$ cat config.mk
export PLATFORM = asap7
export DESIGN_NAME = wb_interconnect_n
export DESIGN_NICKNAME = d
export VERILOG_FILES = /design/src/rtl/wb_interconnect_n.sv
export SDC_FILE = /design/constraint.sdc
export NUM_CORES = 1
export LEC_CHECK = 0
export ABC_AREA = 0
export BUFFER_PORTS_ARGS = -buffer_cell BUFx4_ASAP7_75t_R
export CAP_MARGIN = 5
export CORE_MARGIN = 1
export CORE_UTILIZATION = 51
export CORNER = BC
export CTS_BUF_LIST = BUFx16f_ASAP7_75t_R
export DETAILED_ROUTE_END_ITERATION = 16
export GPL_TIMING_DRIVEN = 0
export PLACE_DENSITY = 0.89
export SETUP_SLACK_MARGIN = 50.0
export SYNTH_ARGS = -nofsm -noshare
export SYNTH_HDL_FRONTEND = slang
export SYNTH_SLANG_ARGS = --single-unit
export TNS_END_PERCENT = 20
$ cat constraint.sdc
# times in ps, capacitances in fF
create_clock -name CLK_I -period 340 [get_ports CLK_I]
set_input_delay 34 -clock CLK_I [delete_from_list [all_inputs] [get_ports CLK_I]]
set_output_delay 34 -clock CLK_I [all_outputs]
set_load 5 [all_outputs]
$ cat src/rtl/wb_interconnect_n.sv
// 1-master / N-slave Wishbone classic interconnect with a registered address decode.
// Unmapped addresses and stalled slaves return a bus error and are logged in sticky status.
module wb_interconnect_n #(
    parameter int WISHBONE_ADDR_WIDTH = 32,
    parameter int WISHBONE_BUS_WIDTH  = 32,
    parameter int NUM_SLAVES          = 2,
    parameter logic [NUM_SLAVES*WISHBONE_ADDR_WIDTH-1:0] SLAVE_BASE = {32'h0100_0000, 32'h0010_0000},
    parameter logic [NUM_SLAVES*WISHBONE_ADDR_WIDTH-1:0] SLAVE_MASK = {32'hFFFF_0000, 32'hFFFF_0000},
    parameter int TIMEOUT_CYCLES      = 255
) (
    input  logic                                     CLK_I,
    input  logic                                     RST_I,
    input  logic                                     WBM_CYC_O,
    input  logic                                     WBM_STB_O,
    input  logic                                     WBM_WE_O,
    input  logic [WISHBONE_ADDR_WIDTH-1:0]           WBM_ADR_O,
    input  logic [WISHBONE_BUS_WIDTH-1:0]            WBM_DAT_O,
    input  logic [WISHBONE_BUS_WIDTH/8-1:0]          WBM_SEL_O,
    output logic [WISHBONE_BUS_WIDTH-1:0]            WBM_DAT_I,
    output logic                                     WBM_ACK_I,
    output logic                                     WBM_ERR_I,
    output logic [WISHBONE_ADDR_WIDTH-1:0]           WBS_ADR_I,
    output logic                                     WBS_WE_I,
    output logic [WISHBONE_BUS_WIDTH-1:0]            WBS_DAT_I,
    output logic [WISHBONE_BUS_WIDTH/8-1:0]          WBS_SEL_I,
    output logic [NUM_SLAVES-1:0]                    WBS_CYC_I,
    output logic [NUM_SLAVES-1:0]                    WBS_STB_I,
    input  logic [NUM_SLAVES*WISHBONE_BUS_WIDTH-1:0] WBS_DAT_O,
    input  logic [NUM_SLAVES-1:0]                    WBS_ACK_O,
    input  logic [NUM_SLAVES-1:0]                    WBS_ERR_O,
    output logic                                     ERR_VALID_O,
    output logic [1:0]                               ERR_CODE_O,
    output logic [WISHBONE_ADDR_WIDTH-1:0]           ERR_ADR_O,
    input  logic                                     ERR_CLR_I
);
    localparam int AW    = WISHBONE_ADDR_WIDTH;
    localparam int BW    = WISHBONE_BUS_WIDTH;
    localparam int IDX_W = (NUM_SLAVES > 1) ? $clog2(NUM_SLAVES) : 1;
    localparam int CNT_W = $clog2(TIMEOUT_CYCLES + 1);
    localparam logic [CNT_W-1:0] TO_VAL = CNT_W'(TIMEOUT_CYCLES);

    typedef enum logic [1:0] {IDLE, BUSY, ERROR} state_t;

    state_t            state;
    logic [IDX_W-1:0]  sel_idx;
    logic [CNT_W-1:0]  cnt;
    logic [AW-1:0]     adr_q;

    logic              req;
    logic              hit;
    logic [IDX_W-1:0]  hit_idx;
    logic              timeout;
    logic              sel_ack;
    logic              sel_err;
    logic [BW-1:0]     sel_dat;
    logic              err_capture;
    logic [1:0]        err_cause;
    logic [AW-1:0]     err_adr;

    assign req     = WBM_CYC_O & WBM_STB_O;
    assign timeout = (state == BUSY) && (cnt == TO_VAL);

    assign WBS_ADR_I = WBM_ADR_O;
    assign WBS_WE_I  = WBM_WE_O;
    assign WBS_DAT_I = WBM_DAT_O;
    assign WBS_SEL_I = WBM_SEL_O;

    // Descending scan so the lowest matching index is the last one written.
    always_comb begin
        hit     = 1'b0;
        hit_idx = '0;
        for (int i = NUM_SLAVES - 1; i >= 0; i--) begin
            if ((WBM_ADR_O & SLAVE_MASK[i*AW +: AW]) == SLAVE_BASE[i*AW +: AW]) begin
                hit     = 1'b1;
                hit_idx = IDX_W'(i);
            end
        end
    end

    always_comb begin
        sel_ack = 1'b0;
        sel_err = 1'b0;
        sel_dat = '0;
        for (int i = 0; i < NUM_SLAVES; i++) begin
            if (sel_idx == IDX_W'(i)) begin
                sel_ack = WBS_ACK_O[i];
                sel_err = WBS_ERR_O[i];
                sel_dat = WBS_DAT_O[i*BW +: BW];
            end
        end
    end

    // Routing is only open in BUSY; the watchdog cycle closes it before anything is forwarded.
    always_comb begin
        WBS_CYC_I = '0;
        WBS_STB_I = '0;
        WBM_DAT_I = '0;
        WBM_ACK_I = 1'b0;
        WBM_ERR_I = 1'b0;
        if (state == BUSY && !timeout) begin
            for (int i = 0; i < NUM_SLAVES; i++) begin
                if (sel_idx == IDX_W'(i)) begin
                    WBS_CYC_I[i] = WBM_CYC_O;
                    WBS_STB_I[i] = WBM_STB_O;
                end
            end
            if (WBM_CYC_O) begin
                WBM_DAT_I = sel_dat;
                WBM_ACK_I = sel_ack;
                WBM_ERR_I = sel_err;
            end
        end else if (state == ERROR) begin
            WBM_ERR_I = 1'b1;
        end
    end

    assign err_capture = ((state == IDLE) && req && !hit) || timeout;
    assign err_cause   = timeout ? 2'b10 : 2'b01;
    assign err_adr     = timeout ? adr_q : WBM_ADR_O;

    always_ff @(posedge CLK_I or posedge RST_I) begin
        if (RST_I) begin
            state       <= IDLE;
            sel_idx     <= '0;
            cnt         <= '0;
            ERR_VALID_O <= 1'b0;
            ERR_CODE_O  <= 2'b00;
            ERR_ADR_O   <= '0;
        end else begin
            case (state)
                IDLE: begin
                    cnt <= '0;
                    if (req) begin
                        if (hit) begin
                            sel_idx <= hit_idx;
                            state   <= BUSY;
                        end else begin
                            state   <= ERROR;
                        end
                    end
                end
                BUSY: begin
                    if (timeout) begin
                        state <= ERROR;
                        cnt   <= '0;
                    end else if (!WBM_CYC_O || sel_ack || sel_err) begin
                        state <= IDLE;
                        cnt   <= '0;
                    end else begin
                        cnt   <= cnt + CNT_W'(1);
                    end
                end
                ERROR:   state <= IDLE;
                default: state <= IDLE;
            endcase

            // A capture in the same cycle as a clear takes precedence.
            if (err_capture && (!ERR_VALID_O || ERR_CLR_I)) begin
                ERR_VALID_O <= 1'b1;
                ERR_CODE_O  <= err_cause;
                ERR_ADR_O   <= err_adr;
            end else if (ERR_CLR_I) begin
                ERR_VALID_O <= 1'b0;
                ERR_CODE_O  <= 2'b00;
                ERR_ADR_O   <= '0;
            end
        end
    end

    // Transaction address held for timeout reporting; pure data, no reset needed.
    always_ff @(posedge CLK_I) begin
        if (state == IDLE && req) begin
            adr_q <= WBM_ADR_O;
        end
    end
endmodule

$ cat asap7_excerpts/config.mk
# Some lines of asap7/config.mk
# The design's config.mk overrides what is set with ?=.
export DONT_USE_CELLS          = *x1p*_ASAP7* *xp*_ASAP7*
export DONT_USE_CELLS          += SDF* ICG*
export IO_PLACER_H             ?= M4
export IO_PLACER_V             ?= M5
export MIN_ROUTING_LAYER       ?= M2
export MIN_CLK_ROUTING_LAYER   ?= M4
export MAX_ROUTING_LAYER       ?= M7
$ cat asap7_excerpts/tech.lef
# Some lines of asap7/lef/asap7_tech_1x_201209.lef
LAYER M2
  TYPE ROUTING ;
  DIRECTION HORIZONTAL ;
  WIDTH 0.018 ;
  PITCH 0.045 0.036 ;
END M2
LAYER M3
  TYPE ROUTING ;
  DIRECTION VERTICAL ;
  PITCH 0.036 ;
  WIDTH 0.018 ;
END M3
LAYER M4
  TYPE ROUTING ;
  DIRECTION HORIZONTAL ;
  PITCH 0.048 ;
  WIDTH 0.024 ;
END M4
LAYER M5
  TYPE ROUTING ;
  DIRECTION VERTICAL ;
  PITCH 0.048 ;
  WIDTH 0.024 ;
END M5
LAYER M6
  TYPE ROUTING ;
  DIRECTION HORIZONTAL ;
  PITCH 0.064 ;
  WIDTH 0.032 ;
END M6
LAYER M7
  TYPE ROUTING ;
  DIRECTION VERTICAL ;
  PITCH 0.064 ;
  WIDTH 0.032 ;
  TYPE ROUTING ;
  DIRECTION VERTICAL ;
END M7
# Some lines of asap7/lef/asap7sc7p5t_28_R_1x_220121a.lef
SITE asap7sc7p5t
  CLASS CORE ;
  SIZE 0.054 BY 0.270 ;
END asap7sc7p5t
$ cat asap7_excerpts/setRC.tcl
# Some lines of asap7/setRC.tcl
# Resistance in kohm and capacitance in fF, per um of wire. Final timing uses extracted values instead.
set_layer_rc -layer M2 -resistance 4.62311E-02 -capacitance 1.84542E-01
set_layer_rc -layer M3 -resistance 3.63251E-02 -capacitance 1.53955E-01
set_layer_rc -layer M4 -resistance 2.03083E-02 -capacitance 1.89434E-01
set_layer_rc -layer M5 -resistance 1.93005E-02 -capacitance 1.71593E-01
set_layer_rc -layer M6 -resistance 1.18619E-02 -capacitance 1.76146E-01
set_layer_rc -layer M7 -resistance 1.25311E-02 -capacitance 1.47030E-01
set_wire_rc -signal -resistance 3.23151E-02 -capacitance 1.73323E-01
set_wire_rc -clock -resistance 5.13971E-02 -capacitance 1.44549E-01
$ cat asap7_excerpts/cells.lib
/* An excerpt, not the whole library; the values are those that the flow read. It holds, for a
   selection of cell families, the type with the most total area after synthesis (run 1). It also
   covers part of the worst setup path after synthesis (run 1). Some of that path's arcs have their
   delay table, in full. Units and nominal conditions, the same in each file, are given once.
   Everything else is left out. */
/* asap7/lib/NLDM/asap7sc7p5t_INVBUF_RVT_FF_nldm_220122.lib.gz */
library (asap7sc7p5t_INVBUF_RVT_FF_nldm_211120) {
  delay_model : table_lookup;
  capacitive_load_unit (1,ff);
  leakage_power_unit : "1pW";
  time_unit : "1ps";
  voltage_unit : "1V";
  nom_temperature : 0;
  nom_voltage : 0.77;
  operating_conditions (PVT_0P77V_0C) {
    process : 1;
    temperature : 0;
    voltage : 0.77;
  }
  lu_table_template (delay_template_7x7_x1) {
    variable_1 : input_net_transition;
    variable_2 : total_output_net_capacitance;
  }
  cell (BUFx2_ASAP7_75t_R) {
    area : 0.0729;
    leakage_power () {
      value : 86.9786;
    }
    pin (Y) {
      direction : output;
      function : "A";
      timing () {
        related_pin : "A";
        timing_sense : positive_unate;
        timing_type : combinational;
        cell_fall (delay_template_7x7_x1) {
          index_1 ("5, 10, 20, 40, 80, 160, 320");
          index_2 ("1.44, 2.88, 5.76, 11.52, 23.04, 46.08, 92.16");
          values ( \
            "13.3951, 15.6055, 19.421, 26.363, 39.8217, 66.6058, 120.096", \
            "15.033, 17.2451, 21.0313, 27.9712, 41.4448, 68.2199, 121.71", \
            "18.1586, 20.3794, 24.1683, 31.066, 44.5322, 71.325, 124.821", \
            "22.9131, 25.2633, 29.1814, 36.1697, 49.6531, 76.4239, 129.922", \
            "29.5341, 32.0679, 36.0939, 43.2757, 56.7233, 83.4518, 136.725", \
            "38.7051, 41.5085, 45.8997, 53.2235, 66.7106, 93.3994, 146.873", \
            "51.8613, 55.0698, 59.9474, 67.7138, 81.4166, 108.192, 161.789" \
          );
        }
      }
    }
    pin (A) {
      direction : input;
      capacitance : 0.577042;
      rise_capacitance : 0.577042;
      fall_capacitance : 0.576706;
    }
  }
}
/* asap7/lib/NLDM/asap7sc7p5t_OA_RVT_FF_nldm_211120.lib.gz */
library (asap7sc7p5t_OA_RVT_FF_nldm_211120) {
  cell (OAI21x1_ASAP7_75t_R) {
    area : 0.11664;
    leakage_power () {
      value : 91.5746;
    }
    pin (Y) {
      direction : output;
      function : "(!A1 * !A2) + (!B)";
    }
    pin (A1) {
      direction : input;
      capacitance : 1.23921;
      rise_capacitance : 1.23921;
      fall_capacitance : 1.22492;
    }
    pin (A2) {
      direction : input;
      capacitance : 1.07892;
      rise_capacitance : 1.07761;
      fall_capacitance : 1.07892;
    }
    pin (B) {
      direction : input;
      capacitance : 1.37889;
      rise_capacitance : 1.37827;
      fall_capacitance : 1.37889;
    }
  }
}
/* asap7/lib/NLDM/asap7sc7p5t_SIMPLE_RVT_FF_nldm_211120.lib.gz */
library (asap7sc7p5t_SIMPLE_RVT_FF_nldm_250407) {
  lu_table_template (delay_template_7x7) {
    variable_1 : input_net_transition;
    variable_2 : total_output_net_capacitance;
  }
  cell (OR4x1_ASAP7_75t_R) {
    area : 0.10206;
    cell_leakage_power : 68.2901;
    leakage_power () {
      value : 68.2901;
    }
    pin (Y) {
      direction : output;
      function : "(A) + (B) + (C) + (D)";
      timing () {
        related_pin : "D";
        timing_sense : positive_unate;
        timing_type : combinational;
        cell_fall (delay_template_7x7) {
          index_1 ("5, 10, 20, 40, 80, 160, 320");
          index_2 ("0.72, 1.44, 2.88, 5.76, 11.52, 23.04, 46.08");
          values ( \
            "25.4774, 28.3551, 33.0621, 40.9857, 55.1036, 82.0395, 135.341", \
            "26.2724, 29.148, 33.85, 41.7729, 55.8902, 82.8226, 136.125", \
            "27.7786, 30.6621, 35.3639, 43.2724, 57.4055, 84.3501, 137.654", \
            "30.1552, 33.0999, 37.8695, 45.8455, 59.9948, 86.9274, 140.229", \
            "33.5614, 36.5843, 41.473, 49.6212, 63.9987, 91.0379, 144.367", \
            "39.403, 42.5948, 47.7187, 56.1561, 70.6351, 97.8213, 151.307", \
            "50.4451, 53.9127, 59.4377, 68.282, 83.3181, 110.779, 164.325" \
          );
        }
      }
    }
    pin (A) {
      direction : input;
      capacitance : 0.65693;
      rise_capacitance : 0.65693;
      fall_capacitance : 0.65538;
    }
    pin (B) {
      direction : input;
      capacitance : 0.613645;
      rise_capacitance : 0.602144;
      fall_capacitance : 0.613645;
    }
    pin (C) {
      direction : input;
      capacitance : 0.612334;
      rise_capacitance : 0.599666;
      fall_capacitance : 0.612334;
    }
    pin (D) {
      direction : input;
      capacitance : 0.630443;
      rise_capacitance : 0.61667;
      fall_capacitance : 0.630443;
    }
  }
}
/* asap7/lib/NLDM/asap7sc7p5t_SEQ_RVT_FF_nldm_220123.lib */
library (asap7sc7p5t_SEQ_RVT_FF_nldm_220123) {
  lu_table_template (delay_template_7x7) {
    variable_1 : input_net_transition;
    variable_2 : total_output_net_capacitance;
  }
  cell (DFFASRHQNx1_ASAP7_75t_R) {
    area : 0.37908;
    leakage_power () {
      value : 190.671;
    }
    pin (QN) {
      direction : output;
      function : "IQN";
      timing () {
        related_pin : "CLK";
        timing_sense : non_unate;
        timing_type : rising_edge;
        cell_fall (delay_template_7x7) {
          index_1 ("5, 10, 20, 40, 80, 160, 320");
          index_2 ("0.72, 1.44, 2.88, 5.76, 11.52, 23.04, 46.08");
          values ( \
            "36.5224, 40.4407, 46.7566, 56.3899, 71.9257, 99.6584, 153.253", \
            "38.0546, 41.9779, 48.2945, 57.9249, 73.4601, 101.169, 154.744", \
            "40.8568, 44.7739, 51.0991, 60.73, 76.2625, 103.966, 157.508", \
            "45.0069, 48.9207, 55.2367, 64.8754, 80.4174, 108.155, 161.747", \
            "50.5199, 54.4289, 60.7485, 70.3828, 85.9414, 113.695, 167.257", \
            "57.7569, 61.6462, 67.9493, 77.5765, 93.1119, 120.851, 174.49", \
            "66.8251, 70.6945, 76.9778, 86.5942, 102.135, 129.85, 183.41" \
          );
        }
      }
    }
    pin (CLK) {
      direction : input;
      capacitance : 0.503152;
      rise_capacitance : 0.503152;
      fall_capacitance : 0.502958;
    }
    pin (D) {
      direction : input;
      capacitance : 0.623429;
      rise_capacitance : 0.623429;
      fall_capacitance : 0.620511;
    }
    pin (RESETN) {
      direction : input;
      capacitance : 0.802909;
      rise_capacitance : 0.802909;
      fall_capacitance : 0.800303;
    }
    pin (SETN) {
      direction : input;
      capacitance : 1.16446;
      rise_capacitance : 1.16211;
      fall_capacitance : 1.16446;
    }
    ff (IQN,IQNN) {
      clear : "!SETN";
      clocked_on : "CLK";
      next_state : "!D";
      preset : "!RESETN";
    }
  }
}
The excerpt's cells in the synthesized netlist (run 1)
Instances and area
  DFFASRHQNx1: count 46, area of all instances 17.438 um^2
  BUFx2: count 91, area of all instances 6.634 um^2
  OAI21x1: count 36, area of all instances 4.199 um^2
  OR4x1: count 35, area of all instances 3.572 um^2
  types not in the excerpt (28): count 312, area of all instances 35.794 um^2
  all cells: count 520, area of all instances 67.637 um^2

Cell delays on the worst setup path before layout (run 1)
OpenSTA, ideal clock, no wires.
Launch
  path type: flip-flop to output port
  clock arrival at the launching flip-flop: 0.0 ps
Arc by arc
  DFFASRHQNx1: pins CLK -> QN, edge in and out rise -> fall, slew at the input 0.0 ps, fanout 6, load capacitance 5.04 fF, cell delay 52.5 ps, output arrival 52.5 ps
  OR5x1: pins C -> Y, edge in and out fall -> fall, slew at the input 37.1 ps, fanout 1, load capacitance 0.63 fF, cell delay 34.9 ps, output arrival 87.3 ps
  OR4x1: pins D -> Y, edge in and out fall -> fall, slew at the input 11.2 ps, fanout 3, load capacitance 1.90 fF, cell delay 30.8 ps, output arrival 118.2 ps
  AND3x2: pins C -> Y, edge in and out fall -> fall, slew at the input 16.3 ps, fanout 6, load capacitance 3.60 fF, cell delay 19.9 ps, output arrival 138.1 ps
  AND3x2: pins C -> Y, edge in and out fall -> fall, slew at the input 12.4 ps, fanout 6, load capacitance 3.15 fF, cell delay 18.1 ps, output arrival 156.2 ps
  BUFx2: pins A -> Y, edge in and out fall -> fall, slew at the input 10.9 ps, fanout 10, load capacitance 4.34 fF, cell delay 19.5 ps, output arrival 175.7 ps
  AO22x1: pins B1 -> Y, edge in and out fall -> fall, slew at the input 13.9 ps, fanout 1, load capacitance 5.00 fF, cell delay 32.1 ps, output arrival 207.8 ps
At the end point
  data arrival time: 207.8 ps
  required time: 306.0 ps
  slack: 98.2 ps

==> out/qor.json, run 1 <==
{
  "top_level_ports": {"value": 284},
  "worstSkewPairLatency": {"value": 38, "unit": "ps"},
  "total_leakage_power": {"value": 0.0637, "unit": "µW"},
  "syn_area_per_cell": {"value": 0.130, "unit": "µm²"},
  "largest_net_degree_at_the_start_of_global_routing": {"value": 23},
  "crit_top_cell": {"value": "AND3x4_ASAP7_75t_R"},
  "totalNegativeSetupSlack": {"value": 0, "unit": "ps"},
  "layout_area_overhead": {"value": 51.8, "unit": "%"},
  "dr_wl_m4": {"value": 262, "unit": "µm"},
  "gp_congestion": {"value": 0.599},
  "ir_drop": {"value": 0.00634, "unit": "V"},
  "synth_async_sr_flop_share": {"value": 0.590},
  "worst_slew_pin_slew": {"value": 76.2, "unit": "ps"},
  "slowest_stage": {"value": "DFFASRHQNx1_ASAP7_75t_R"},
  "cp-start-kind": {"value": "flop"},
  "synthesis.yosys.warnings": {"value": 1},
  "final_max_slew_viol_count": {"value": 0},
  "powerDensity": {"value": 13700, "unit": "nW/µm²"},
  "layout_worst_path_cycle_share": {"value": 0.845},
  "routed_wire_length_per_instance": {"value": 2.07, "unit": "µm"},
  "final_layout_size_suffix_gt1_frac": {"value": 0.544},
  "cts_buffer_depth": {"value": 2},
  "design_area": {"value": 103, "unit": "µm²"},
  "max-slew-margin-rel": {"value": 0.762},
  "post-place-ws": {"value": 72.2, "unit": "ps"},
  "grt_util_all_layers": {"value": 0.124},
  "cts_tree": {"value": "done"},
  "vias": {"value": 6120},
  "fin_nets": {"value": 979},
  "timing.clock.skew": {"value": 2.89, "unit": "ps"},
  "placement.cell_area": {"value": 97.5, "unit": "µm²"},
  "port_buffers": {"value": 245},
  "syn_inst": {"value": 520},
  "die_x": {"value": 13.5, "unit": "µm"},
  "num_rows": {"value": 42},
  "synth.yosys.seq_area_share": {"value": 0.396},
  "period_needed": {"value": 287, "unit": "ps"},
  "max_stage_delay": {"value": 42, "unit": "ps"},
  "grt_first_pass_wirelength": {"value": 2910, "unit": "µm"},
  "finalHoldViolCount": {"value": 0},
  "achievable-frequency": {"value": 3.48, "unit": "GHz"},
  "clock-root-buffer": {"value": "BUFx16f_ASAP7_75t_R"},
  "endpoint_kind": {"value": "primary output"},
  "setup_viol": {"value": 0},
  "synth-seq-cells": {"value": 78},
  "vias_per_cell": {"value": 6.61},
  "synth_cell_type_count": {"value": 32},
  "drc_violation_count_after_routing": {"value": 0},
  "diodes": {"value": 0},
  "cts-buffers-inserted": {"value": 9},
  "dr_wl_m3": {"value": 919, "unit": "µm"},
  "timing.critical_path.cells": {"value": "OR5x1 -> OR4x1 -> AND3x4 -> AND3x4 -> BUFx3 -> AO22x2 -> BUFx4"},
  "timing.critical_path.arrival": {"value": 253, "unit": "ps"},
  "cp.required": {"value": 306, "unit": "ps"},
  "hold_path.class": {"value": "input port to flop"},
  "number_of_global_route_vias_before_repair": {"value": 5916},
  "floorplan.initialDensity": {"value": 0.521},
  "netlist_area": {"value": 67.6, "unit": "µm²"},
  "drv.max_cap_violation_count": {"value": 0},
  "floorplan.core_area": {"value": 130, "unit": "µm²"},
  "layoutNonFillerInstCount": {"value": 926},
  "globalRouteOverflowTotal": {"value": 0},
  "route.final.wire_length": {"value": 1920, "unit": "µm"},
  "final_antenna_net_count": {"value": 0},
  "detail_route.first_pass.iterations": {"value": 3},
  "unrepaired_setup_endpoints_after_global_routing": {"value": "yes"},
  "result_of_the_run": {"value": "complete, no violations"},
  "design.die.area": {"value": 183, "unit": "µm²"},
  "synth_flop_cell": {"value": "DFFASRHQNx1_ASAP7_75t_R"},
  "clock-sinks": {"value": 78},
  "worst_setup_path_type": {"value": "flop to primary output"},
  "h-tree-depth": {"value": 3},
  "m2Wirelength": {"value": 617, "unit": "µm"},
  "cts.reportedPaths.clkPinSlew": {"value": 10, "unit": "ps"},
  "hpwlAfterDp": {"value": 1570, "unit": "µm"},
  "drt_iter0_drc": {"value": 141},
  "placed_cells_incl_taps": {"value": 896},
  "die_height": {"value": 13.5, "unit": "µm"},
  "critPathMaxFanout": {"value": 7},
  "layout_setup_ws": {"value": 52.6, "unit": "ps"}
}
==> cells in the mapped netlist (all sizes together) (3+ instances only) <==
cell type / count / area share
INV: 45 / 0.029
OAI21: 36 / 0.062
BUF: 104 / 0.13
AO22: 32 / 0.066
AO21: 36 / 0.047
DFFHQN: 32 / 0.14
DFFASRHQN: 46 / 0.26
AND2: 6 / 0.0078
OR2: 3 / 0.0039
OA21: 37 / 0.056
NAND2: 38 / 0.049
OR5: 4 / 0.0069
OR3: 5 / 0.0071
NOR2: 36 / 0.047
AND3: 9 / 0.012
OR4: 38 / 0.058
XOR2: 3 / 0.0071
==> registers in the layout, summed over array words and instances (netlist names) <==
signal,flops
sel_idx,1
ERR_ADR_O,32
ERR_CODE_O,2
cnt,8
ERR_VALID_O,1
adr_q,32
state,2
==> path summary, 6_finish.rpt <==
| check | startpoint | endpoint | slack (ps) | depth (start not counted) |
|---|---|---|---|---|
| min in group asynchronous | RST_I | ERR_ADR_O[24] | 17 | 2 |
| max reg2reg | state[1] | ERR_ADR_O[9] | 120 | 8 |
| min | WBM_ADR_O[8] | adr_q[8] | 16 | 2 |
| max | cnt[6] | WBM_DAT_I[26] | 53 | 7 |
| min reg2reg | ERR_VALID_O | ERR_VALID_O | 45 | 1 |
| max in group asynchronous | RST_I | ERR_ADR_O[31] | 266 | 3 |
==> placed cells by master, fill, tap and decap left out, types with 4 or more instances in the layout <==
cell,instances
BUFx4f_ASAP7_75t_R,7
BUFx16f_ASAP7_75t_R,9
AND2x2_ASAP7_75t_R,6
OR3x1_ASAP7_75t_R,4
TIEHIx1_ASAP7_75t_R,46
BUFx6f_ASAP7_75t_R,8
AND3x1_ASAP7_75t_R,6
OR5x1_ASAP7_75t_R,4
INVx2_ASAP7_75t_R,6
NAND2x1_ASAP7_75t_R,38
DFFASRHQNx1_ASAP7_75t_R,46
DFFHQNx1_ASAP7_75t_R,32
NOR2x1_ASAP7_75t_R,35
BUFx4_ASAP7_75t_R,241
BUFx3_ASAP7_75t_R,16
AO22x2_ASAP7_75t_R,19
BUFx2_ASAP7_75t_R,87
INVx1_ASAP7_75t_R,45
OR4x1_ASAP7_75t_R,35
AO21x1_ASAP7_75t_R,36
OA21x2_ASAP7_75t_R,37
OAI21x1_ASAP7_75t_R,36
AO22x1_ASAP7_75t_R,13
BUFx12f_ASAP7_75t_R,4
==> what timing repair did <==
action	in CTS	in global routing
pin swaps	0	2
hold buffers	0	0
cloned	0	4
endpoints found under the setup margin	29	26
setup buffers	9	1
resized for setup	2	21
==> cell families (layout without fill, tap and decap cells) <==
group	count (synthesis)	count (layout)	share of synthesized area
other	1	46	0.000647
and+or+nand+nor	143	144	0.200
buffers and inverters	149	425	0.156
DFF	78	78	0.396
xor gates and xnor gates	4	4	0.00948
AOI/OAI and AO/OA	145	145	0.238
==> metal layers <==
layer / part of all wire / vias to the layer above / GRT usage
M1: - / 2293 / -
M6: 0 / 0 / 0
M5: 0.063 / 0 / 0.0524
M3: 0.48 / 523 / 0.249
M4: 0.14 / 130 / 0.0492
M7: 0 / - / 0
M2: 0.32 / 3174 / 0.259
==> stage by stage <==
step | hold WS (ps) | total power, µW | utilization
global route | 15.8 | 1440 | 0.791
detailed placement | 44.8 | 1010 | 0.751
CTS | 16.5 | 1410 | 0.783
global placement | 44.5 | 998 | 0.748
finish | 16.4 | 1400 | 0.791
floorplan | 36.0 | 846 | -
==> area by class of cell <==
type	instances	area, µm²
sequential	78	26.8
clock buffer	9	2.89
tap	84	2.45
timing repair buffer	260	26.7
inverter	45	1.98
tie	46	2.01
clock inverter	7	0.408
fill	614	27.2
buffer	104	8.85
multi-input combinational	293	30.6
==> critical path: cells and delay by family (launching register included) <==
family | cells | cell delay, ps
and+or+nand+nor | 4 | 115
DFF | 1 | 42
buffers and inverters | 2 | 39
AOI/OAI and AO/OA | 1 | 19
==> power breakdown <==
| group | internal (µW) | total (µW) | switching [µW] | leakage [µW] |
|---|---|---|---|---|
| combinational | 256 | 498 | 242 | 0.0507 |
| clock | 246 | 395 | 149 | 0.00316 |
| sequential | 444 | 510 | 66.8 | 0.00981 |
Power figures use the tool's default switching activity.
==> run 2, diff against run 1 <==
--- a/config.mk
+++ b/config.mk
@@ -9,12 +9,12 @@
 export BUFFER_PORTS_ARGS = -buffer_cell BUFx4_ASAP7_75t_R
 export CAP_MARGIN = 5
 export CORE_MARGIN = 1
-export CORE_UTILIZATION = 51
+export CORE_UTILIZATION = 47
 export CORNER = BC
 export CTS_BUF_LIST = BUFx16f_ASAP7_75t_R
 export DETAILED_ROUTE_END_ITERATION = 16
 export GPL_TIMING_DRIVEN = 0
-export PLACE_DENSITY = 0.89
+export PLACE_DENSITY = 0.83
 export SETUP_SLACK_MARGIN = 50.0
 export SYNTH_ARGS = -nofsm -noshare
 export SYNTH_HDL_FRONTEND = slang
==> constraint.sdc (replaced) <==
# times in ps, capacitances in fF
create_clock -name CLK_I -period 280 [get_ports CLK_I]
set_input_delay 28 -clock CLK_I [delete_from_list [all_inputs] [get_ports CLK_I]]
set_output_delay 28 -clock CLK_I [all_outputs]
set_load 5 [all_outputs]
==> run 2 against run 1 <==
  * Clock skew about the same
  * Power rose by 22%
  * Combinational power up 21%
  * Count of clock-buffer cells in the layout stayed put
  * Utilization fell by 4.7 points
  * Sequential share of layout area fell by 0.69 points
  * Non-clock buffer count up 6
  * Sequential power rose by 22%
  * Critical endpoint is now WBM_DAT_I[11]
  * Highest routed layer unchanged
==> out/qor.json, run 2 (synthesized netlist as in run 1, its figures left out) <==
{
  "result_of_the_run": {"value": "complete, no violations"},
  "highest_layer": {"value": "M5"},
  "cp.required": {"value": 252, "unit": "ps"},
  "worstSkewPairLatency": {"value": 37, "unit": "ps"},
  "worst-r2r-cell-count": {"value": 8},
  "layout_setup_ws": {"value": 0.766, "unit": "ps"},
  "cts_buffer_depth": {"value": 2},
  "layout_worst_path_cycle_share": {"value": 0.997},
  "total_power": {"value": 1710, "unit": "µW"},
  "die_height": {"value": 14.0, "unit": "µm"},
  "routed_wire_length_per_instance": {"value": 2.12, "unit": "µm"},
  "vias": {"value": 6205},
  "top_level_ports": {"value": 284},
  "h-tree-depth": {"value": 3},
  "registers_with_the_most_flip_flops": {"value": "ERR_ADR_O x32, adr_q x32, cnt x8"},
  "post-place-ws": {"value": 18.4, "unit": "ps"},
  "hold_path.class": {"value": "input port to flop"},
  "floorplan.initialDensity": {"value": 0.477},
  "fin_nets": {"value": 986},
  "final_layout_size_suffix_gt1_frac": {"value": 0.559},
  "max_stage_delay": {"value": 43, "unit": "ps"},
  "hpwlAfterDp": {"value": 1570, "unit": "µm"},
  "die_x": {"value": 14.0, "unit": "µm"},
  "cp-start-kind": {"value": "flop"},
  "totalNegativeSetupSlack": {"value": 0, "unit": "ps"},
  "period_needed": {"value": 279, "unit": "ps"},
  "design.die.area": {"value": 196, "unit": "µm²"},
  "cts.reportedPaths.clkPinSlew": {"value": 9, "unit": "ps"},
  "clock-root-buffer": {"value": "BUFx16f_ASAP7_75t_R"},
  "cts_tree": {"value": "done"},
  "vias_per_cell": {"value": 6.62},
  "drv.max_cap_violation_count": {"value": 0},
  "num_rows": {"value": 44},
  "powerDensity": {"value": 16200, "unit": "nW/µm²"},
  "globalRouteOverflowTotal": {"value": 0},
  "unrepaired_setup_endpoints_after_global_routing": {"value": "yes"},
  "ir_drop": {"value": 0.00582, "unit": "V"},
  "clock-sinks": {"value": 78},
  "worst_setup_path_type": {"value": "flop to primary output"},
  "dr_wl_m3": {"value": 925, "unit": "µm"},
  "detail_route.first_pass.iterations": {"value": 4},
  "reg2reg_from": {"value": "cnt[1]"},
  "timing.critical_path.arrival": {"value": 251, "unit": "ps"},
  "min_path_cells": {"value": 2},
  "worst-r2r-setup-slack": {"value": 52, "unit": "ps"},
  "worst_hold_path.endpoint": {"value": "adr_q[8]"},
  "floorplan.core_area": {"value": 142, "unit": "µm²"},
  "hold_slack": {"value": 11.5, "unit": "ps"},
  "route.final.wire_length": {"value": 1980, "unit": "µm"},
  "total_leakage_power": {"value": 0.0692, "unit": "µW"},
  "cts.hold.buffers_added": {"value": 0},
  "slowest_stage": {"value": "DFFASRHQNx1_ASAP7_75t_R"},
  "critPathMaxFanout": {"value": 7},
  "worstPathBufferInverterCount": {"value": 2},
  "r2r_end": {"value": "ERR_ADR_O[12]"},
  "fin_util": {"value": 0.744},
  "final_common_cell": {"value": "BUFx4_ASAP7_75t_R"},
  "m2Wirelength": {"value": 683, "unit": "µm"},
  "final_max_slew_viol_count": {"value": 0},
  "timing.critical_path.max_delay_family": {"value": "simple AND/OR/NAND/NOR gates"},
  "port_buffers": {"value": 245},
  "diodes": {"value": 0},
  "timing.clock.skew": {"value": 2.90, "unit": "ps"},
  "dr_wl_m4": {"value": 265, "unit": "µm"},
  "cts-buffers-inserted": {"value": 9},
  "endpoint_kind": {"value": "primary output"},
  "largest_net_degree_at_the_start_of_global_routing": {"value": 20},
  "crit_cells": {"value": 7},
  "hold_start": {"value": "WBM_ADR_O[8]"},
  "worst_slew_pin_slew": {"value": 107, "unit": "ps"},
  "drc_violation_count_after_routing": {"value": 0},
  "number_of_global_route_vias_before_repair": {"value": 5939},
  "finalHoldViolCount": {"value": 0},
  "drt_iter0_drc": {"value": 180},
  "most-common-layout-cells": {"value": "BUFx4_ASAP7_75t_R, BUFx2_ASAP7_75t_R, BUFx6f_ASAP7_75t_R"},
  "setup_viol": {"value": 0},
  "gp_congestion": {"value": 0.652},
  "layout_area_overhead": {"value": 55.9, "unit": "%"},
  "timing.critical_path.cells": {"value": "OR5x1 -> OR4x1 -> AND3x4 -> AND3x4 -> BUFx6f -> AO22x2 -> BUFx6f"},
  "achievable-frequency": {"value": 3.58, "unit": "GHz"},
  "grt_util_all_layers": {"value": 0.121},
  "max-slew-margin-rel": {"value": 0.665},
  "final_antenna_net_count": {"value": 0},
  "grt_first_pass_wirelength": {"value": 3020, "unit": "µm"}
}
[run 2: changes by cell type in the layout (fill, tap and decap cells not counted), sizes merged]
cell / delta
BUF: +6
AND3: +1
[run 2: timing repair]
action | CTS | global route
pin swaps | 6 | 5
setup buffers | 11 | 2
resized for setup | 61 | 37
gates cloned | 8 | 0
setup endpoints to repair | 38 | 42
[run 2: worst max path at each step]
stage | startpoint | endpoint | slack [ps]
after floorplan | cnt[1] | WBM_DAT_I[10] | 49
after global placement | cnt[1] | WBM_DAT_I[11] | 20
after detailed placement | cnt[1] | WBM_DAT_I[11] | 18
after CTS | cnt[1] | WBM_DAT_I[11] | 3
after global routing | cnt[1] | WBM_DAT_I[11] | -3
final | cnt[1] | WBM_DAT_I[11] | 0.8
[run 2: area by class of cell]
| cell class | count | area [µm²] |
|---|---|---|
| sequential | 78 | 26.8 |
| fill | 701 | 36.3 |
| buffer | 104 | 9.24 |
| multi-input combinational | 294 | 30.9 |
| tie | 46 | 2.01 |
| clock inverter | 7 | 0.423 |
| tap | 88 | 2.57 |
| timing repair buffer | 266 | 28.6 |
| inverter | 45 | 2.00 |
| clock buffer | 9 | 2.89 |
[run 2: per-stage QoR]
stage	area, µm²	cells
after floorplan	69.9	565
final	105	937
after global placement	97.5	898
after CTS	104	935
after detailed placement	97.9	900
after global routing	105	937
[run 2: routing by layer]
| layer | vias to the layer above | global-route usage |
|---|---|---|
| M1 | 2309 | - |
| M2 | 3231 | 0.257 |
| M3 | 532 | 0.239 |
| M4 | 133 | 0.0522 |
| M5 | 0 | 0.0458 |
| M6 | 0 | 0 |
| M7 | - | 0 |
[run 2: report_power, final]
part | switching [µW] | total, µW | leakage [µW] | internal (µW)
sequential | 81.3 | 620 | 0.00981 | 539
combinational | 293 | 604 | 0.0562 | 311
clock | 184 | 484 | 0.00318 | 300
==> run 3, diff against run 2 <==
--- a/config.mk
+++ b/config.mk
@@ -6,15 +6,15 @@
 export NUM_CORES = 1
 export LEC_CHECK = 0
 export ABC_AREA = 0
-export BUFFER_PORTS_ARGS = -buffer_cell BUFx4_ASAP7_75t_R
 export CAP_MARGIN = 5
 export CORE_MARGIN = 1
-export CORE_UTILIZATION = 47
+export CORE_UTILIZATION = 40
 export CORNER = BC
 export CTS_BUF_LIST = BUFx16f_ASAP7_75t_R
 export DETAILED_ROUTE_END_ITERATION = 16
+export DONT_BUFFER_PORTS = 1
 export GPL_TIMING_DRIVEN = 0
-export PLACE_DENSITY = 0.83
+export PLACE_DENSITY = 0.58
 export SETUP_SLACK_MARGIN = 50.0
 export SYNTH_ARGS = -nofsm -noshare
 export SYNTH_HDL_FRONTEND = slang
==> run 3 against run 2 <==
  * Clock skew up 0.46 ps
  * Sequential share of layout area up 7.7 points
  * Critical endpoint unchanged
  * Via count is 17% lower
  * Fmax rose by 4.1%
  * Global-route usage down 2.4 points
  * Routed wire length decreased by 6.6%
  * Critical path depth fell by 1
  * Worst setup slack better by 11 ps
  * Worst hold slack lost 9.5 ps
==> out/qor.json, run 3 (synthesized netlist as in run 1, its figures left out) <==
{
  "result_of_the_run": {"value": "complete, no violations"},
  "cts.reportedPaths.clkPinSlew": {"value": 10, "unit": "ps"},
  "setup_viol": {"value": 0},
  "hpwlAfterDp": {"value": 1420, "unit": "µm"},
  "h-tree-depth": {"value": 3},
  "cts-buffers-inserted": {"value": 9},
  "drt_iter0_drc": {"value": 91},
  "placement.cell_area": {"value": 73.1, "unit": "µm²"},
  "design.die.area": {"value": 225, "unit": "µm²"},
  "final_layout_size_suffix_gt1_frac": {"value": 0.408},
  "num_rows": {"value": 47},
  "route.final.wire_length": {"value": 1850, "unit": "µm"},
  "diodes": {"value": 0},
  "timing.critical_path.cells": {"value": "OR5x1 -> OR4x1 -> AND3x4 -> AND3x2 -> BUFx4f -> AO22x2"},
  "drv.max_cap_violation_count": {"value": 0},
  "m2Wirelength": {"value": 641, "unit": "µm"},
  "fin_nets": {"value": 770},
  "routed_wire_length_per_instance": {"value": 2.55, "unit": "µm"},
  "top_level_ports": {"value": 284},
  "design_area": {"value": 80.9, "unit": "µm²"},
  "timing.critical_path.max_delay_family": {"value": "simple AND/OR/NAND/NOR gates"},
  "vias_per_cell": {"value": 7.10},
  "achievable-frequency": {"value": 3.73, "unit": "GHz"},
  "cts_buffer_depth": {"value": 2},
  "ir_drop": {"value": 0.00523, "unit": "V"},
  "drc_violation_count_after_routing": {"value": 0},
  "clock-root-buffer": {"value": "BUFx16f_ASAP7_75t_R"},
  "total_leakage_power": {"value": 0.0461, "unit": "µW"},
  "finalHoldViolCount": {"value": 0},
  "final_max_slew_viol_count": {"value": 0},
  "hold_path.class": {"value": "input port to flop"},
  "cts_tree": {"value": "done"},
  "timing.critical_path.arrival": {"value": 240, "unit": "ps"},
  "registers_with_the_most_flip_flops": {"value": "ERR_ADR_O x32, adr_q x32, cnt x8"},
  "multi_input_logic_area": {"value": 30.7, "unit": "µm²"},
  "post-place-ws": {"value": 31.3, "unit": "ps"},
  "floorplan.initialDensity": {"value": 0.411},
  "worst-r2r-setup-slack": {"value": 55, "unit": "ps"},
  "max_stage_delay": {"value": 43, "unit": "ps"},
  "period_needed": {"value": 268, "unit": "ps"},
  "filler_cells": {"value": 830},
  "clock-sinks": {"value": 78},
  "floorplan.core_area": {"value": 164, "unit": "µm²"},
  "detail_route.first_pass.iterations": {"value": 3},
  "worstPathBufferInverterCount": {"value": 1},
  "timing.clock.skew": {"value": 3.35, "unit": "ps"},
  "port_buffers": {"value": 0},
  "worst_setup_path_type": {"value": "flop to primary output"},
  "worst_slew_pin_slew": {"value": 106, "unit": "ps"},
  "placed_cells_incl_taps": {"value": 661},
  "die_x": {"value": 15.0, "unit": "µm"},
  "final_antenna_net_count": {"value": 0},
  "seqCellArea": {"value": 26.8, "unit": "µm²"},
  "die_height": {"value": 15.0, "unit": "µm"},
  "vias": {"value": 5164},
  "gp_congestion": {"value": 0.558},
  "layout_area_overhead": {"value": 19.7, "unit": "%"},
  "max-slew-margin-rel": {"value": 0.669},
  "number_of_global_route_vias_before_repair": {"value": 4966},
  "unrepaired_setup_endpoints_after_global_routing": {"value": "yes"},
  "dr_wl_m4": {"value": 255, "unit": "µm"},
  "slowest_stage": {"value": "DFFASRHQNx1_ASAP7_75t_R"},
  "grt_first_pass_wirelength": {"value": 2750, "unit": "µm"},
  "layout_worst_path_cycle_share": {"value": 0.958},
  "grt_util_all_layers": {"value": 0.0968},
  "critPathMaxFanout": {"value": 10},
  "cp-start-kind": {"value": "flop"},
  "totalNegativeSetupSlack": {"value": 0, "unit": "ps"},
  "powerDensity": {"value": 19200, "unit": "nW/µm²"},
  "globalRouteOverflowTotal": {"value": 0},
  "cp.required": {"value": 252, "unit": "ps"},
  "layoutNonFillerInstCount": {"value": 727},
  "final_common_cell": {"value": "BUFx2_ASAP7_75t_R"},
  "most-common-layout-cells": {"value": "BUFx2_ASAP7_75t_R, DFFASRHQNx1_ASAP7_75t_R, TIEHIx1_ASAP7_75t_R, INVx1_ASAP7_75t_R, NAND2x1_ASAP7_75t_R"},
  "layout_setup_ws": {"value": 11.7, "unit": "ps"},
  "largest_net_degree_at_the_start_of_global_routing": {"value": 19},
  "worstSkewPairLatency": {"value": 39, "unit": "ps"},
  "dr_wl_m3": {"value": 838, "unit": "µm"},
  "endpoint_kind": {"value": "primary output"}
}
==> run 3: cell count changes in the layout (fill, tap and decap cells not counted), moves of 3 or more <==
| cell | before | now |
|---|---|---|
| BUFx2_ASAP7_75t_R | 84 | 121 |
| BUFx4_ASAP7_75t_R | 215 | 0 |
| BUFx4f_ASAP7_75t_R | 6 | 3 |
| BUFx6f_ASAP7_75t_R | 47 | 10 |
==> run 3: cell type report <==
class	instances	share of cell area
Clock inverter	7	0.00504
Buffer	104	0.112
Multi-Input combinational cell	293	0.380
Tie cell	46	0.0249
Clock buffer	9	0.0357
Tap cell	94	0.0339
Timing Repair Buffer	51	0.0540
Inverter	45	0.0245
Sequential cell	78	0.331
==> run 3: repair_timing <==
action / CTS / global route
hold buffers: 33 / 1
setup endpoints to repair: 38 / 38
resized for setup: 15 / 2
setup buffers: 11 / 1
endpoints found under the hold margin: 33 / 2
pin swaps: 11 / 3
gates cloned: 4 / 0
==> run 3: power by group <==
group          internal [µW]  switching (µW)  leakage [µW]
Combinational            196             262        0.0331
Sequential               539            78.7       0.00981
Clock                    299             182       0.00316
Total                   1030             523        0.0461
==> run 3: final timing paths <==
check / from / to / cells past startpoint
setup reg to reg: cnt[1] / ERR_ADR_O[9] / 7
setup / recovery: cnt[1] / WBM_DAT_I[11] / 6
min in group asynchronous: RST_I / ERR_ADR_O[12] / 2
hold / removal: WBM_ADR_O[8] / adr_q[8] / 2
max in group asynchronous: RST_I / ERR_ADR_O[2] / 4
hold reg to reg: ERR_VALID_O / ERR_VALID_O / 1
==> run 3: metrics by stage <==
stage	hold WS, ps	total power, µW	utilization
after floorplan	30.0	1030	-
after global placement	31.8	1060	0.442
after detailed placement	31.9	1070	0.445
after CTS	0.127	1560	0.491
after global routing	0.684	1600	0.492
final	2.00	1560	0.492
==> run 3: layer usage <==
layer,share of wire,track usage,vias to the layer above
M7,0,0,-
M6,0,0,0
M5,0.063,0.0420,0
M4,0.14,0.0529,123
M3,0.45,0.184,438
M2,0.35,0.199,2728
M1,-,-,1875
